### config.mk
export PLATFORM = ihp-sg13g2
export DESIGN_NAME = mmio_device_arbiter
export DESIGN_NICKNAME = d
export VERILOG_FILES = /design/src/rtl/mmio_device_arbiter.sv
export SDC_FILE = /design/constraint.sdc
export NUM_CORES = 1
export LEC_CHECK = 0
export ABC_AREA = 1
export BUFFER_PORTS_ARGS = -buffer_cell sg13g2_buf_2
export CORE_ASPECT_RATIO = 1.2
export CORE_MARGIN = 18
export CORE_UTILIZATION = 51
export DETAILED_ROUTE_END_ITERATION = 16
export GPL_TIMING_DRIVEN = 0
export PLACE_DENSITY = 0.89
export SLEW_MARGIN = 20
export SYNTH_ARGS = -nofsm -noshare
export SYNTH_HDL_FRONTEND = slang
export SYNTH_SLANG_ARGS = --single-unit
### constraint.sdc
create_clock -name clock -period 3.8 [get_ports clock]
set_input_delay 1.14 -clock clock [delete_from_list [all_inputs] [get_ports clock]]
set_output_delay 1.14 -clock clock [all_outputs]
set_load 0.02 [all_outputs]
### src/rtl/mmio_device_arbiter.sv
// mmio_device_arbiter: round-robin sharing of one MMIO device port among NUM_HOSTS hosts.
// Define MMIO_ARBITER_TIMEOUT_EN to add a BUSY watchdog that self-acks and sets timeout_error.
`ifndef TIA_WORD_WIDTH
`define TIA_WORD_WIDTH 32
`endif
module mmio_device_arbiter #(
  parameter int NUM_HOSTS = 2,
  parameter int INDEX_WIDTH = 16,
  parameter int DATA_WIDTH = `TIA_WORD_WIDTH,
  parameter int TIMEOUT_CYCLES = 255
) (
  input  logic                             clock,
  input  logic                             reset,
  input  logic [NUM_HOSTS-1:0]             host_read_req,
  input  logic [NUM_HOSTS*INDEX_WIDTH-1:0] host_read_index,
  output logic [NUM_HOSTS-1:0]             host_read_ack,
  output logic [NUM_HOSTS*DATA_WIDTH-1:0]  host_read_data,
  input  logic [NUM_HOSTS-1:0]             host_write_req,
  input  logic [NUM_HOSTS*INDEX_WIDTH-1:0] host_write_index,
  input  logic [NUM_HOSTS*DATA_WIDTH-1:0]  host_write_data,
  output logic [NUM_HOSTS-1:0]             host_write_ack,
  output logic                             device_read_req,
  output logic                             device_write_req,
  output logic [INDEX_WIDTH-1:0]           device_read_index,
  output logic [INDEX_WIDTH-1:0]           device_write_index,
  output logic [DATA_WIDTH-1:0]            device_write_data,
  input  logic                             device_read_ack,
  input  logic                             device_write_ack,
  input  logic [DATA_WIDTH-1:0]            device_read_data,
  output logic                             grant_valid,
  output logic [$clog2(NUM_HOSTS)-1:0]     grant_host,
  output logic                             timeout_error
);
  localparam int HW = $clog2(NUM_HOSTS);
  if (NUM_HOSTS < 2 || NUM_HOSTS > 8 || TIMEOUT_CYCLES < 1) begin : g_bad_params
    $error("mmio_device_arbiter: NUM_HOSTS must be 2..8 and TIMEOUT_CYCLES >= 1");
  end
  typedef enum logic [1:0] {IDLE, READ_BUSY, WRITE_BUSY} state_t;
  state_t state, state_next;
  logic [HW-1:0] last_grant, winner;
  logic [NUM_HOSTS-1:0] wants;
  logic found, read_ack_ok, write_ack_ok, expire, finish;
  assign wants = host_read_req | host_write_req;
  assign read_ack_ok = state == READ_BUSY && device_read_ack;
  assign write_ack_ok = state == WRITE_BUSY && device_write_ack;
  assign finish = read_ack_ok || write_ack_ok || expire;
  // Second pass overrides the first, so hosts above last_grant take precedence over wrapped ones.
  always_comb begin
    winner = '0;
    found = 1'b0;
    for (int h = NUM_HOSTS - 1; h >= 0; h--)
      if (wants[h] && h <= int'(last_grant)) begin
        winner = HW'(h);
        found = 1'b1;
      end
    for (int h = NUM_HOSTS - 1; h >= 0; h--)
      if (wants[h] && h > int'(last_grant)) begin
        winner = HW'(h);
        found = 1'b1;
      end
  end
`ifdef MMIO_ARBITER_TIMEOUT_EN
  localparam int CW = $clog2(TIMEOUT_CYCLES + 1);
  logic [CW-1:0] busy_cycles;
  logic timeout_flag;
  assign expire = state != IDLE && busy_cycles == CW'(TIMEOUT_CYCLES) && !read_ack_ok && !write_ack_ok;
  assign timeout_error = !reset && (timeout_flag || expire);
  always_ff @(posedge clock) begin
    if (reset) begin
      busy_cycles <= '0;
      timeout_flag <= 1'b0;
    end else begin
      busy_cycles <= state == IDLE ? '0 : busy_cycles + CW'(1);
      timeout_flag <= timeout_flag || expire;
    end
  end
`else
  assign expire = 1'b0;
  assign timeout_error = 1'b0;
`endif
  always_ff @(posedge clock) state <= reset ? IDLE : state_next;
  always_comb
    state_next = state == IDLE ? (found ? (host_read_req[winner] ? READ_BUSY : WRITE_BUSY) : IDLE)
               : finish ? IDLE : state;
  always_ff @(posedge clock) begin
    if (reset) begin
      device_read_req <= 1'b0;
      device_write_req <= 1'b0;
      device_read_index <= '0;
      device_write_index <= '0;
      device_write_data <= '0;
      grant_valid <= 1'b0;
      grant_host <= '0;
      last_grant <= HW'(NUM_HOSTS - 1);
    end else if (state == IDLE && found) begin
      device_read_req <= host_read_req[winner];
      device_write_req <= !host_read_req[winner];
      if (host_read_req[winner])
        device_read_index <= host_read_index[winner*INDEX_WIDTH +: INDEX_WIDTH];
      else begin
        device_write_index <= host_write_index[winner*INDEX_WIDTH +: INDEX_WIDTH];
        device_write_data <= host_write_data[winner*DATA_WIDTH +: DATA_WIDTH];
      end
      grant_valid <= 1'b1;
      grant_host <= winner;
      last_grant <= winner;
    end else if (finish) begin
      device_read_req <= 1'b0;
      device_write_req <= 1'b0;
      grant_valid <= 1'b0;
    end
  end
  always_comb begin
    host_read_ack = '0;
    host_write_ack = '0;
    host_read_data = '0;
    if (!reset && state == READ_BUSY && finish) begin
      host_read_ack[grant_host] = 1'b1;
      host_read_data[grant_host*DATA_WIDTH +: DATA_WIDTH] = read_ack_ok ? device_read_data : '1;
    end
    if (!reset && state == WRITE_BUSY && finish) host_write_ack[grant_host] = 1'b1;
  end
endmodule

### ihp-sg13g2_excerpts/config.mk
# From ihp-sg13g2/config.mk (excerpt)
# A value set with ?= is a default, which the design's own settings replace.
export DONT_USE_CELLS += \
sg13g2_lgcp_1 \
sg13g2_sighold \
sg13g2_slgcp_1 \
sg13g2_dfrbp_2
export CORE_MARGIN ?= 17.5
export PLACE_DENSITY ?= 0.65
export MIN_ROUTING_LAYER    ?= Metal2
export MAX_ROUTING_LAYER    ?= Metal5
### ihp-sg13g2_excerpts/tech.lef
# From ihp-sg13g2/lef/sg13g2_tech.lef (excerpt)
LAYER Metal1
  TYPE ROUTING ;
  DIRECTION HORIZONTAL ;
  PITCH 0.42 ;
  WIDTH 0.16 ;
END Metal1
LAYER Metal2
  TYPE ROUTING ;
  DIRECTION VERTICAL ;
  PITCH 0.48 ;
  WIDTH 0.20 ;
END Metal2
LAYER Metal3
  TYPE ROUTING ;
  DIRECTION HORIZONTAL ;
  PITCH 0.42 ;
  WIDTH 0.20 ;
END Metal3
LAYER Metal4
  TYPE ROUTING ;
  DIRECTION VERTICAL ;
  PITCH 0.48 ;
  WIDTH 0.20 ;
END Metal4
LAYER Metal5
  TYPE ROUTING ;
  DIRECTION HORIZONTAL ;
  PITCH 0.42 ;
  WIDTH 0.20 ;
END Metal5
# From ihp-sg13g2/lef/sg13g2_stdcell.lef (excerpt)
SITE CoreSite
  CLASS CORE ;
  SIZE 0.48 BY 3.78 ;
END CoreSite
### ihp-sg13g2_excerpts/setRC.tcl
# From ihp-sg13g2/setRC.tcl (excerpt)
# Resistance in kohm and capacitance in pF, per um of wire. Final timing uses extracted values instead.
set_layer_rc -layer Metal2 -resistance 2.53519E-03 -capacitance 1.69121E-04
set_layer_rc -layer Metal3 -resistance 1.54329E-03 -capacitance 1.82832E-04
set_layer_rc -layer Metal4 -resistance 6.31424E-04 -capacitance 1.66454E-04
set_layer_rc -layer Metal5 -resistance 6.84051E-04 -capacitance 8.57431E-05
set_wire_rc -signal -resistance 2.07259E-03 -capacitance 1.73072E-04
set_wire_rc -clock -resistance 2.48603E-03 -capacitance 1.44812E-04
### ihp-sg13g2_excerpts/cells.lib
/* Parts of the Liberty data used for synthesis and timing (excerpt, values as in the source).
   Cells: for some kinds of gate, the type with the most total area after synthesis of run 1. It
   also covers part of the worst setup path after layout of run 1. Delay tables are given for some
   arcs of that path, cut to the rows and columns near its slews and loads. Further tables are
   examples, with their first few index points only. Everything else is left out. */
/* ihp-sg13g2/lib/sg13g2_stdcell_typ_1p20V_25C.lib */
library (sg13g2_stdcell_typ_1p20V_25C) {
  delay_model : table_lookup;
  capacitive_load_unit (1,pf);
  leakage_power_unit : "1pW";
  time_unit : "1ns";
  voltage_unit : "1V";
  nom_temperature : 25;
  nom_voltage : 1.2;
  operating_conditions (sg13g2_stdcell_typ_1p20V_25C) {
    process : 1;
    temperature : 25;
    voltage : 1.2;
  }
  lu_table_template (TIMING_DELAY_7x7ds1) {
    variable_1 : input_net_transition;
    variable_2 : total_output_net_capacitance;
  }
  power_lut_template (passive_POWER_7x1ds1) {
    variable_1 : input_transition_time;
  }
  cell (sg13g2_a21oi_1) {
    area : 9.072;
    cell_leakage_power : 114.477;
    pin (Y) {
      direction : "output";
      function : "!((A1*A2)+B1)";
      max_capacitance : 0.3;
    }
    pin (A1) {
      direction : "input";
      capacitance : 0.00301392;
      rise_capacitance : 0.00298592;
      fall_capacitance : 0.00304192;
    }
    pin (A2) {
      direction : "input";
      capacitance : 0.00304949;
      rise_capacitance : 0.00309582;
      fall_capacitance : 0.00300316;
    }
    pin (B1) {
      direction : "input";
      capacitance : 0.00287829;
      rise_capacitance : 0.0029488;
      fall_capacitance : 0.00280779;
    }
  }
  cell (sg13g2_buf_1) {
    area : 7.2576;
    pin (X) {
      direction : "output";
      function : "A";
      max_capacitance : 0.3;
      timing () {
        related_pin : "A";
        timing_sense : positive_unate;
        timing_type : combinational;
        cell_fall (TIMING_DELAY_7x7ds1) {
          index_1 ("0.0186, 0.0966");
          index_2 ("0.001, 0.0234, 0.039");
          values ( \
            "0.0526983, 0.107891, 0.142774", \
            "0.0854813, 0.142136, 0.177085" \
          );
        }
      }
    }
    pin (A) {
      direction : "input";
      capacitance : 0.00226339;
      rise_capacitance : 0.00229273;
      fall_capacitance : 0.00223405;
    }
  }
  cell (sg13g2_buf_4) {
    area : 14.5152;
    pin (X) {
      direction : "output";
      function : "A";
      max_capacitance : 1.2;
      timing () {
        related_pin : "A";
        timing_sense : positive_unate;
        timing_type : combinational;
        cell_fall (TIMING_DELAY_7x7ds1) {
          index_1 ("0.0186, 0.0966");
          index_2 ("0.001, 0.0936");
          values ( \
            "0.0624446, 0.126646", \
            "0.0998451, 0.165055" \
          );
        }
      }
    }
    pin (A) {
      direction : "input";
      capacitance : 0.00370215;
      rise_capacitance : 0.0038592;
      fall_capacitance : 0.00354511;
    }
  }
  cell (sg13g2_dfrbpq_1) {
    area : 48.9888;
    cell_leakage_power : 510.516;
    pin (Q) {
      direction : "output";
      function : "IQ";
      max_capacitance : 0.3;
    }
    pin (CLK) {
      direction : "input";
      capacitance : 0.00276968;
      rise_capacitance : 0.00296935;
      fall_capacitance : 0.00253673;
      internal_power () {
        rise_power (passive_POWER_7x1ds1) {
          index_1 ("0.0186, 0.0966, 0.174");
          values ( \
            "0.0110468, 0.0106605, 0.0106869" \
          );
        }
      }
    }
    pin (D) {
      direction : "input";
      capacitance : 0.00141962;
      rise_capacitance : 0.00140953;
      fall_capacitance : 0.00142972;
    }
    pin (RESET_B) {
      direction : "input";
      capacitance : 0.00508666;
      rise_capacitance : 0.00509659;
      fall_capacitance : 0.00507838;
    }
    ff (IQ,IQN) {
      clear : "RESET_B'";
      clocked_on : "CLK";
      next_state : "D";
    }
  }
  cell (sg13g2_inv_2) {
    area : 7.2576;
    pin (Y) {
      direction : "output";
      function : "!(A)";
      max_capacitance : 0.6;
      timing () {
        related_pin : "A";
        timing_sense : negative_unate;
        timing_type : combinational;
        cell_fall (TIMING_DELAY_7x7ds1) {
          index_1 ("0.0186, 0.0966, 0.174");
          index_2 ("0.001, 0.0468");
          values ( \
            "0.0173028, 0.0716669", \
            "0.0342181, 0.117249", \
            "0.0429622, 0.15119" \
          );
        }
      }
    }
    pin (A) {
      direction : "input";
      capacitance : 0.00567488;
      rise_capacitance : 0.0057764;
      fall_capacitance : 0.00557335;
    }
  }
  cell (sg13g2_nand2_1) {
    area : 7.2576;
    cell_leakage_power : 81.2456;
    pin (Y) {
      direction : "output";
      function : "!(A*B)";
      max_capacitance : 0.3;
    }
    pin (A) {
      direction : "input";
      capacitance : 0.00288593;
      rise_capacitance : 0.00292764;
      fall_capacitance : 0.00284422;
    }
    pin (B) {
      direction : "input";
      capacitance : 0.00297812;
      rise_capacitance : 0.00309603;
      fall_capacitance : 0.0028602;
    }
  }
  cell (sg13g2_nor2b_1) {
    area : 9.072;
    cell_leakage_power : 130.258;
    pin (Y) {
      direction : "output";
      function : "!(A+!B_N)";
      max_capacitance : 0.3;
    }
    pin (A) {
      direction : "input";
      capacitance : 0.00292348;
      rise_capacitance : 0.00299738;
      fall_capacitance : 0.00284958;
    }
    pin (B_N) {
      direction : "input";
      capacitance : 0.00226593;
      rise_capacitance : 0.00229613;
      fall_capacitance : 0.00223574;
    }
  }
  cell (sg13g2_nor3_1) {
    area : 9.072;
    pin (Y) {
      direction : "output";
      function : "!(A+B+C)";
      max_capacitance : 0.3;
      timing () {
        related_pin : "B";
        timing_sense : negative_unate;
        timing_type : combinational;
        cell_rise (TIMING_DELAY_7x7ds1) {
          index_1 ("0.0966, 0.174, 0.3294");
          index_2 ("0.001, 0.0234");
          values ( \
            "0.0964829, 0.298894", \
            "0.112423, 0.325133", \
            "0.133441, 0.375226" \
          );
        }
      }
    }
    pin (A) {
      direction : "input";
      capacitance : 0.00301098;
      rise_capacitance : 0.00297013;
      fall_capacitance : 0.00305182;
    }
    pin (B) {
      direction : "input";
      capacitance : 0.00302226;
      rise_capacitance : 0.00301265;
      fall_capacitance : 0.00303188;
    }
    pin (C) {
      direction : "input";
      capacitance : 0.00289876;
      rise_capacitance : 0.00297618;
      fall_capacitance : 0.00282134;
    }
  }
}
# Yosys cells after proc, flatten, opt, wreduce, memory -nomap -nowiden
# Index checks and enable logic that the tools add are counted.
# classes
n_addsub,1
multipliers,0
n_div,0
n_lt_le_gt_ge,5
eq_ne,2
n_shift,5
n_mux,21
bitwise_logic,3
n_reduce_logical,18
# op_table
op,count
$and 64x64->64,1
$mux 64,1
$shift 32x34->64 const A,1
$shiftx 32x34->64,1
$shiftx 32x6->16,2
$shiftx 64x7->32,1
$neg 6->34,1
$mux 32,1
$mux 1,12
$mux 2,6
$logic_and 1x1->1,10
$lt 1x2->1 const B,2
$reduce_and 2->1,2
$reduce_bool 2->1,2
$eq 2x1->1 const B,1
$eq 2x2->1 const B,1
$logic_not 1->1,2
$logic_not 2->1,1
$or 2x2->2,1
$demux 1 s1,1
$ge 1x1->1 const B,1
$gt 1x1->1 const A,1
$le 1x1->1 const A,1
$logic_or 1x1->1,1
$not 1->1,1
# word_totals
regBits,71
latch_bits,0
ram_bits,0
mem_bits_ro,0
input_bits,168
output_inout_bits,137
wordCells,64
mem_count,0

# Logic depth before layout (Yosys ltp)
# Gate-level depths: netlist of run 1.
# depth
depth_word,10
depth_mapped,13

# Least setup slack after synthesis of run 1
# Ideal clock, no wire load.
# synth_timing
kind,input to output
from,input port reset
to,output port host_read_data[10]
t_arrival_ns,1.946
required_time_ns,2.660
path_slack_ns,0.714
stages,5
path_cell_list,buf_1 > nor3_1 > inv_2 > buf_4 > nor2_1
# synth_between
elab_chain_cells,4
# synth_lines
item,line,source
start: declaration,13,"input logic reset,"
$logic_not 1->1,117,if (!reset && state == READ_BUSY && finish) begin
$logic_and 1x1->1 (2 in a row),117,
$mux 64,117,
end: declaration,17,"output logic [NUM_HOSTS*DATA_WIDTH-1:0] host_read_data,"
# Every way passes these cells.

# Final worst setup path of run 1
# layout_timing
from,input port reset
to,output port host_read_data[56]
# The elaborated chain is that of the path after synthesis.

# Cells and area after synthesis of run 1, for the excerpt's cell types
# synth_cell_usage
lib_cell,count,area_um2
dfrbpq_1,71,3478.2
nor2b_1,117,1061.4
nand2_1,83,602.4
a21oi_1,54,489.9
buf_4,9,130.6
buf_1,13,94.3
nor3_1,4,36.3
inv_2,3,21.8
types not in the excerpt (13),322,2832.3
total,676,8747.2

# Cell delays on the worst setup path of the routed design of run 1
# With extracted wires. A load is pins plus wire; the timer also models wire resistance, so a delay can differ from the table's value at that load.
# layout_path_start
kind,input to output
port_arrival_ns,1.1400
# layout_arcs
lib_cell,arc,edges,wire_delay_in_ns,input_transition_ns,fanout,load_cap_pF,arc_delay_ns
buf_2,A->X,fall->fall,0.0001,0.0003,2,0.0070,0.0605
buf_1,A->X,fall->fall,0.0000,0.0232,3,0.0127,0.0834
buf_1,A->X,fall->fall,0.0001,0.0478,8,0.0312,0.1381
nor3_1,B->Y,fall->rise,0.0001,0.1022,2,0.0096,0.1753
inv_2,A->Y,rise->fall,0.0001,0.1653,5,0.0248,0.0964
buf_4,A->X,fall->fall,0.0004,0.0727,3,0.0144,0.0977
buf_1,A->X,fall->fall,0.0002,0.0273,8,0.0352,0.1376
nor2_1,B->Y,fall->rise,0.0006,0.1142,1,0.0063,0.0966
buf_2,A->X,rise->rise,0.0001,0.0830,1,0.0246,0.1235
# layout_path_end
t_arrival_ns,2.1513
required_time_ns,2.6600
path_slack_ns,0.5087

==> results.yml, run 1 <==
cells_and_area:
  area.growth.synth_to_final_pct: 49.8
  layout_commonest_cell: "buf_2"
  antenna_cells: 0
  layout_common_cells: "buf_2 (313), nor2_1 (130), nor2b_1 (117)"
  nets: 1277
  drive_gt1_share_pct: 35.7
  fin_cells: 1116
critical_path:
  start_kind: "input pin"
  r2r_end: "device_read_index[13]$_SDFFE_PP0P_"
  worst-path-max-fanout: 8
  crit_path_end: "host_read_data[56]"
  criticalPathCategory: "in2out"
  r2r_start: "last_grant$_SDFFE_PP1P_"
  required_ns: 2.66
  r2r_slack_ns: 2.31
  startpoint: "reset"
  worstSetupEndpointType: "output port"
  reg2regPathDepth: 13
  cp.arrival_ns: 2.15
routing:
  wl_per_cell_um: 22.7
  wl_mm: 25.3
  metal4_length_um: 636
  num_vias: 5347
  wl_metal3_mm: 10.4
  ant_nets: 0
  metal2_length_mm: 14.2
  via_per_inst: 4.79
  drtIter0Drc: 291
  route.detailed.drc: 0
  firstDrtPassIters: 4
floorplan:
  fp.coreArea_um2: 16600
  die_w_um: 156
  dieArea_um2: 27900
  taps: 0
  die_y_um: 179
  start_util_pct: 52.5
  fp-row-count: 37
  io_pins: 305
synth:
  synthCells: 676
  synth_compound_area_share_pct: 5.93
  synthXorXnorAreaFrac_pct: 0
  ys_types: 21
  synth-simple-area-share_pct: 43.1
  muxShareOfSynthArea_pct: 0
  yosys_warnings: 1
  syn_area_um2: 8750
  syn_area_per_cell_um2: 12.9
  synth_comb_area_leader: "simple AND/OR/NAND/NOR gates"
  ys_ff_latch: 71
  synth-seq-area-share_pct: 39.8
pwr:
  finalPower_mw: 3.07
  ir_drop_uv: 3740
  powerDensity_nw_per_um2: 234
  p_leak_nw: 318
clock_tree:
  numCtsBuffers: 17
  cts_htree_levels: 4
  path_clk_slew_ns: 0.03
  root_buffer: "buf_8"
  clk_latency_ns: 0.29
  cts_buffer_depth: 2
  cts_setup_buffers: 0
  cts_hold_buf: 0
  cts_tree: "built"
  post_cts_resized: 0
  clkSinkCount: 71
timing:
  grt_setup_unrepaired: "false"
  fin_crit_sh_pct: 86.6
  clock_skew_ns: 0.00462
  tns_ns: 0
  setup_viol: 0
  final_max_slew_viol_count: 0
  relSlewSlack_pct: 89.3
  finalCriticalPeriod_ns: 3.29
  tightest_slew_ns: 0.268
  max_freq_mhz: 304
  drv_fanout: 1
  hold_violations: 0
global_route:
  antenna_found_initial: 0
  grt_overflow: 0
  grt_max_degree: 17
  grt_pass1_vias: 5437
  grt_pass1_wl_mm: 37.4
  grt_usage_pct: 12.1
place:
  place_congestion: 0.619
  post-dp-hpwl_mm: 21.3
  placed_cells: 1090
  port_buffers: 303
run:
  maxCapViolCount: 0
worst_hold_path:
  hold_depth: 2
  min_path_type: "reg2reg"
outcome:
  outcome: "finished, violations left"
  violations: "max-fanout violations"
## registers in the layout, summed over array words and instances, names as in the netlist
| name | cells |
|---|---|
| device_write_index | 16 |
| last_grant | 1 |
| grant_valid | 1 |
| device_read_req | 1 |
| device_read_index | 16 |
| state | 2 |
| device_write_data | 32 |
| grant_host | 1 |
| device_write_req | 1 |
## routing by layer
layer / vias to the layer above / share of wire, % / global-route usage (%)
Metal3: 111 / 41 / 17.7
Metal4: 0 / 2.5 / 0.200
Metal5: - / 0 / 0
Metal1: 2894 / - / -
Metal2: 2342 / 56 / 32.1
## cells by family after synthesis
kind of cell           after synthesis
AND/OR/NAND/NOR                    444
buffers and inverters              103
flip-flops                          71
AO/OA/AOI/OAI                       56
other                                2
## report_power, final
| group | internal (mW) | switching, mW |
|---|---|---|
| Combinational | 0.434 | 0.481 |
| Sequential | 1.21 | 0.0463 |
| Clock | 0.636 | 0.257 |
## area by class of cell
cell class / instances / area (um2)
tie: 72 / 523
buffer: 44 / 642
sequential: 71 / 3480
clock buffer: 17 / 749
timing repair buffer: 344 / 3050
fill: 807 / 3550
multi-input combinational: 500 / 4290
clock inverter: 9 / 49.0
inverter: 59 / 327
## stage by stage
stage | cell area, um2 | setup WS (ns) | hold WS, ns | utilization [%]
floorplan | 9260 | 0.714 | 0.294 | -
global placement | 12000 | 0.746 | 0.290 | 72.1
detailed placement | 12300 | 0.515 | 0.301 | 73.9
CTS | 13100 | 0.511 | 0.311 | 78.7
global route | 13100 | 0.384 | 0.328 | 78.7
finish | 13100 | 0.509 | 0.314 | 78.7
## critical path, stage by stage
cell    delay, ns
buf_2        0.06
buf_1        0.08
buf_1        0.14
nor3_1       0.18
inv_2        0.10
buf_4        0.10
buf_1        0.14
nor2_1       0.10
buf_2        0.12
## Yosys cell counts (all sizes together)
| cell | instances | area (um2) |
|---|---|---|
| nor2b | 144 | 1400 |
| nor2 | 131 | 954 |
| nand2 | 97 | 755 |
| dfrbpq | 71 | 3480 |
| inv | 59 | 327 |
| a21oi | 56 | 519 |
| nand2b | 48 | 435 |
| buf | 44 | 642 |
| nand3 | 20 | 181 |
| nor3 | 4 | 36.3 |
| tiehi | 1 | 7.26 |
| tielo | 1 | 7.26 |
## worst min-delay path by stage
| stage | start | end |
|---|---|---|
| 2_1_floorplan | state[0]$_SDFFE_PP0P_ | state[0]$_SDFFE_PP0P_ |
| 4_1_cts | grant_valid$_SDFFE_PP0P_ | grant_valid$_SDFFE_PP0P_ |
| 3_5_place_dp | grant_valid$_SDFFE_PP0P_ | grant_valid$_SDFFE_PP0P_ |
| 5_1_grt | device_write_req$_SDFFE_PP0P_ | device_write_req$_SDFFE_PP0P_ |
| 3_3_place_gp | grant_valid$_SDFFE_PP0P_ | grant_valid$_SDFFE_PP0P_ |
| 6_report | device_write_req$_SDFFE_PP0P_ | device_write_req$_SDFFE_PP0P_ |
No activity file was read; power rests on OpenSTA's default activity.
==> inputs of run 2 (changes only) <==
BUFFER_PORTS_ARGS = not set   (was -buffer_cell sg13g2_buf_2)
CORE_UTILIZATION = 60   (was 51)
DONT_BUFFER_PORTS = 1   (was not set)
PLACE_DENSITY = 0.78   (was 0.89)
==> run 2 against run 1 <==
The run still ends with max-fanout violations unresolved. Sequential power grew 9%. Wire length fell by 16%. Sequential cell count did not move. Final cell count fell by 27%. First-iteration DRC count decreased by 31%. Worst hold slack better by 0.014 ns. Fmax shrank 5.0%. Clock-buffer cell count unchanged. Clock skew about the same. Non-clock buffer count down 303. Die area fell by 12%. Setup slack got worse by 0.17 ns. Critical endpoint is now host_read_data[31]. Largest power group unchanged.
==> results.yml, run 2 (synthesized netlist as in run 1, its figures left out) <==
outcome:
  outcome: "finished, violations left"
  violations: "max-fanout violations"
routing:
  metal4_length_um: 414
  firstDrtPassIters: 5
  metal2_length_mm: 11.6
  route.detailed.drc: 0
  wl_metal3_mm: 9.23
  wl_per_cell_um: 26.1
  num_vias: 4248
  ant_nets: 0
  drtIter0Drc: 200
  wl_mm: 21.2
  via_per_inst: 5.23
global_route:
  grt_overflow: 0
  antenna_found_initial: 0
  grt_pass1_wl_mm: 31.6
  grt_usage_pct: 11.6
  grt_max_degree: 17
  grt_pass1_vias: 4370
clock_tree:
  path_clk_slew_ns: 0.03
  cts_buffer_depth: 2
  post_cts_resized: 0
  root_buffer: "buf_4"
  cts_hold_buf: 0
  clkSinkCount: 71
  cts_setup_buffers: 0
  clk_latency_ns: 0.33
  cts_tree: "built"
  numCtsBuffers: 17
  cts_htree_levels: 4
cells_and_area:
  layout_common_cells: "nor2_1 (130), nor2b_1 (117), nand2_1 (83)"
  drive_gt1_share_pct: 11.7
  largest-register: "device_write_data"
  design_area_um2: 9990
  area.growth.synth_to_final_pct: 14.3
  largest_reg_flops: 32
  utilization_pct: 70.7
  antenna_cells: 0
  layout_commonest_cell: "nor2_1"
  nets: 974
  largestRegisters: "device_write_data: 32 flops, device_read_index: 16 flops, device_write_index: 16 flops"
  fin_cells: 813
  fillCellCount: 712
pwr:
  power_frac_seq_pct: 53.9
  combPwrFrac_pct: 25.2
  p_leak_nw: 313
  ir_drop_uv: 2910
  finalPower_mw: 2.53
  p_int_mw: 1.85
  switching_share_pct: 26.9
  switchingPower_uw: 682
  powerDensity_nw_per_um2: 253
  pwr-share-clk_pct: 20.8
timing:
  clock_skew_ns: 0.00511
  drv_fanout: 1
  finalCriticalPeriod_ns: 3.46
  final_max_slew_viol_count: 0
  fin_ws_ns: 0.337
  holdWs_ns: 0.328
  setup_viol: 0
  relSlewSlack_pct: 83.7
  hold_violations: 0
  grt_setup_unrepaired: "false"
  fin_crit_sh_pct: 91.1
  max_freq_mhz: 289
  tightest_slew_ns: 0.410
  tns_ns: 0
critical_path:
  start_kind: "input pin"
  required_ns: 2.66
  r2r_start: "last_grant$_SDFFE_PP1P_"
  startpoint: "reset"
  cp.arrival_ns: 2.32
  criticalPathCategory: "in2out"
  worst-path-max-fanout: 8
  worstSetupEndpointType: "output port"
worst_hold_path:
  worstHoldStart: "state[1]$_SDFFE_PP0P_"
  min_path_type: "reg2reg"
floorplan:
  taps: 0
  fp-row-count: 34
  die_y_um: 168
  dieArea_um2: 24600
  start_util_pct: 61.9
  io_pins: 305
  fp.coreArea_um2: 14100
  die_w_um: 146
place:
  post-dp-hpwl_mm: 18.0
  placed_cells: 778
  place_congestion: 0.659
  dpl_cell_area_um2: 9490
  pre_cts_slack_ns: 0.338
  port_buffers: 0
run:
  maxCapViolCount: 0
## run 2: critical path, cell delays in order
cell and delay [ns]:
buf_1 0.07, buf_1 0.14, nor3_1 0.37, inv_2 0.12, buf_4 0.11, buf_1 0.13, nor2_1 0.24
## run 2: power groups by stage
stage	Combinational, mW	Sequential, mW	Clock, mW
6_report	0.638	1.37	0.528
3_3_place_gp	0.584	1.38	0
3_5_place_dp	0.627	1.38	0
2_1_floorplan	0.510	1.34	0
4_1_cts	0.632	1.37	0.540
5_1_grt	0.714	1.38	0.574
## run 2: layout make-up
| class | count | area (um2) | share of cell area (%) |
|---|---|---|---|
| multi-input cells | 500 | 4290 | 42.9 |
| clock inverters | 9 | 49.0 | 0.490 |
| clock buffers | 17 | 392 | 3.92 |
| plain buffers | 44 | 642 | 6.43 |
| tie cells | 72 | 523 | 5.23 |
| inverters | 59 | 327 | 3.27 |
| repair buffers | 41 | 298 | 2.98 |
| flip-flops and latches | 71 | 3480 | 34.8 |
## run 2: path summary, 6_finish.rpt
check	endpoint	slack (ns)	cells past startpoint
setup / recovery	host_read_data[31]	0.34	7
hold / removal	state[1]$_SDFFE_PP0P_	0.33	2
setup reg to reg	device_write_data[3]$_SDFFE_PP0P_	2.28	11
hold reg to reg	state[1]$_SDFFE_PP0P_	0.33	2
## run 2: metal layers
metal / part of all wire, % / track usage (%) / up-vias
Metal1: - / - / 2289
Metal2: 55 / 29.7 / 1876
Metal3: 43 / 18.0 / 83
Metal4: 1.9 / 0 / 0
Metal5: 0 / 0 / -
==> inputs of run 3 (changes only) <==
CELL_PAD_IN_SITES_DETAIL_PLACEMENT = 2   (was not set)
CELL_PAD_IN_SITES_GLOBAL_PLACEMENT = 2   (was not set)
CORE_UTILIZATION = 38   (was 60)
PLACE_DENSITY = 0.88   (was 0.78)
==> run 3 against run 2 <==
The run still ends with max-fanout violations unresolved. Via count rose by 1.8%. Sequential share of layout area decreased by 1.2 points. First-iteration DRC count grew 5.0%. Clock power grew 73%. Wire length rose by 26%. Clock skew up 0.0066 ns.
==> results.yml, run 3 (synthesized netlist as in run 1, its figures left out) <==
timing:
  fin_crit_sh_pct: 93.3
  clock_skew_ns: 0.0117
  drv_fanout: 1
  final_max_slew_viol_count: 0
  tightest_slew_ns: 0.429
  hold_violations: 0
  max_freq_mhz: 282
  fin_ws_ns: 0.254
  grt_setup_unrepaired: "false"
  finalCriticalPeriod_ns: 3.55
  setup_viol: 0
  tns_ns: 0
  relSlewSlack_pct: 82.9
critical_path:
  crit_buf_inv: 5
  worst-path-max-fanout: 8
  cpPeakStageDelay_ns: 0.38
  cp.arrival_ns: 2.41
  cpMostUsedCell: "buf_1"
  criticalPathCategory: "in2out"
  worst_path_max_delay_cell: "nor3_1"
  worstSetupEndpointType: "output port"
  crit_chain: "buf_1 -> buf_1 -> nor3_1 -> inv_2 -> buf_4 -> buf_1 -> nor2_1"
  start_kind: "input pin"
  critical_path.top_delay_family: "buffers and inverters"
  required_ns: 2.66
cells_and_area:
  fin_cells: 813
  antenna_cells: 0
  largestRegisters: "device_write_data: 32 flops, device_read_index: 16 flops, device_write_index: 16 flops"
  largest_reg_flops: 32
  design_area_um2: 10400
  layout_commonest_cell: "nor2_1"
  largest-register: "device_write_data"
  nets: 974
  layout_common_cells: "nor2_1 (130), nor2b_1 (117), nand2_1 (83)"
  drive_gt1_share_pct: 11.7
  fillCellCount: 1549
  area.growth.synth_to_final_pct: 18.3
run:
  maxCapViolCount: 0
place:
  placed_cells: 776
  dpl_cell_area_um2: 9470
  pre_cts_slack_ns: 0.246
  port_buffers: 0
  post-dp-hpwl_mm: 22.3
  place_congestion: 0.640
worst_hold_path:
  min_path_type: "reg2reg"
clock_tree:
  cts_setup_buffers: 0
  cts_htree_levels: 4
  root_buffer: "buf_8"
  clkSinkCount: 71
  clk_latency_ns: 0.30
  cts_hold_buf: 0
  cts_buffer_depth: 2
  path_clk_slew_ns: 0.03
  post_cts_resized: 0
  numCtsBuffers: 17
  cts_tree: "built"
routing:
  num_vias: 4324
  route.detailed.drc: 0
  wl_mm: 26.8
  metal4_length_um: 340
  drtIter0Drc: 210
  metal2_length_mm: 14.9
  ant_nets: 0
  wl_metal3_mm: 11.6
  wl_per_cell_um: 33.0
  firstDrtPassIters: 4
  via_per_inst: 5.32
floorplan:
  die_y_um: 202
  io_pins: 305
  fp-row-count: 43
  dieArea_um2: 35300
  start_util_pct: 38.9
  taps: 0
  fp.coreArea_um2: 22500
  die_w_um: 175
pwr:
  p_int_mw: 2.16
  pwr-share-clk_pct: 30.9
  power_frac_seq_pct: 46.5
  combPwrFrac_pct: 22.6
  powerDensity_nw_per_um2: 285
  p_leak_nw: 791
  ir_drop_uv: 2640
  switchingPower_uw: 789
  switching_share_pct: 26.7
global_route:
  grt_pass1_wl_mm: 38.3
  antenna_found_initial: 0
  grt_pass1_vias: 4740
  grt_usage_pct: 9.87
  grt_overflow: 0
  grt_max_degree: 17
outcome:
  outcome: "finished, violations left"
  violations: "max-fanout violations"
run 3: cell types whose count changed in the layout (fill, tap and decap cells not counted):
| cell | change |
|---|---|
| buf_16 | +16 |
| buf_8 | -15 |
| buf_4 | -1 |
run 3: final timing paths:
| path | from | endpoint | slack (ns) | depth (start not counted) |
|---|---|---|---|---|
| max | reset | host_read_data[46] | 0.25 | 7 |
| min | state[0]$_SDFFE_PP0P_ | state[0]$_SDFFE_PP0P_ | 0.32 | 2 |
| max reg2reg | last_grant$_SDFFE_PP1P_ | device_write_data[1]$_SDFFE_PP0P_ | 2.22 | 11 |
| min reg2reg | state[0]$_SDFFE_PP0P_ | state[0]$_SDFFE_PP0P_ | 0.32 | 2 |
run 3: tightest hold or removal path: cells and delay by family (launching register included):
| kind | cells | cell delay (ns) |
|---|---|---|
| flip-flops | 1 | 0.19 |
| AND/OR/NAND/NOR | 1 | 0.05 |
| AO/OA/AOI/OAI | 1 | 0.05 |
run 3: area by class of cell:
type / count / area (um2) / area share [%]
multi-input combinational: 500 / 4290 / 41.4
sequential: 71 / 3480 / 33.6
clock buffer: 17 / 749 / 7.24
buffer: 44 / 642 / 6.21
tie: 72 / 523 / 5.05
inverter: 59 / 327 / 3.16
timing repair buffer: 41 / 298 / 2.87
clock inverter: 9 / 49.0 / 0.473
run 3: through the flow:
stage / hold slack (ns) / utilization, % / total power, mW
after detailed placement: 0.322 / 42.2 / 2.05
after CTS: 0.330 / 45.7 / 2.98
after floorplan: 0.294 / - / 1.85
after global placement: 0.315 / 41.2 / 1.99
after global routing: 0.340 / 46.1 / 3.09
final: 0.323 / 46.1 / 2.95
run 3: layer usage:
metal | share of wire [%] | GRT usage, %
Metal5 | 0 | 0
Metal4 | 1.3 | 0.0889
Metal3 | 43 | 15.0
Metal2 | 55 | 25.6
run 3: power by group through the flow:
stage | clock, mW | sequential [mW] | combinational, mW
6_report | 0.912 | 1.37 | 0.668
4_1_cts | 0.929 | 1.38 | 0.670
3_5_place_dp | 0 | 1.39 | 0.660
3_3_place_gp | 0 | 1.38 | 0.602
5_1_grt | 0.958 | 1.39 | 0.746
2_1_floorplan | 0 | 1.34 | 0.510
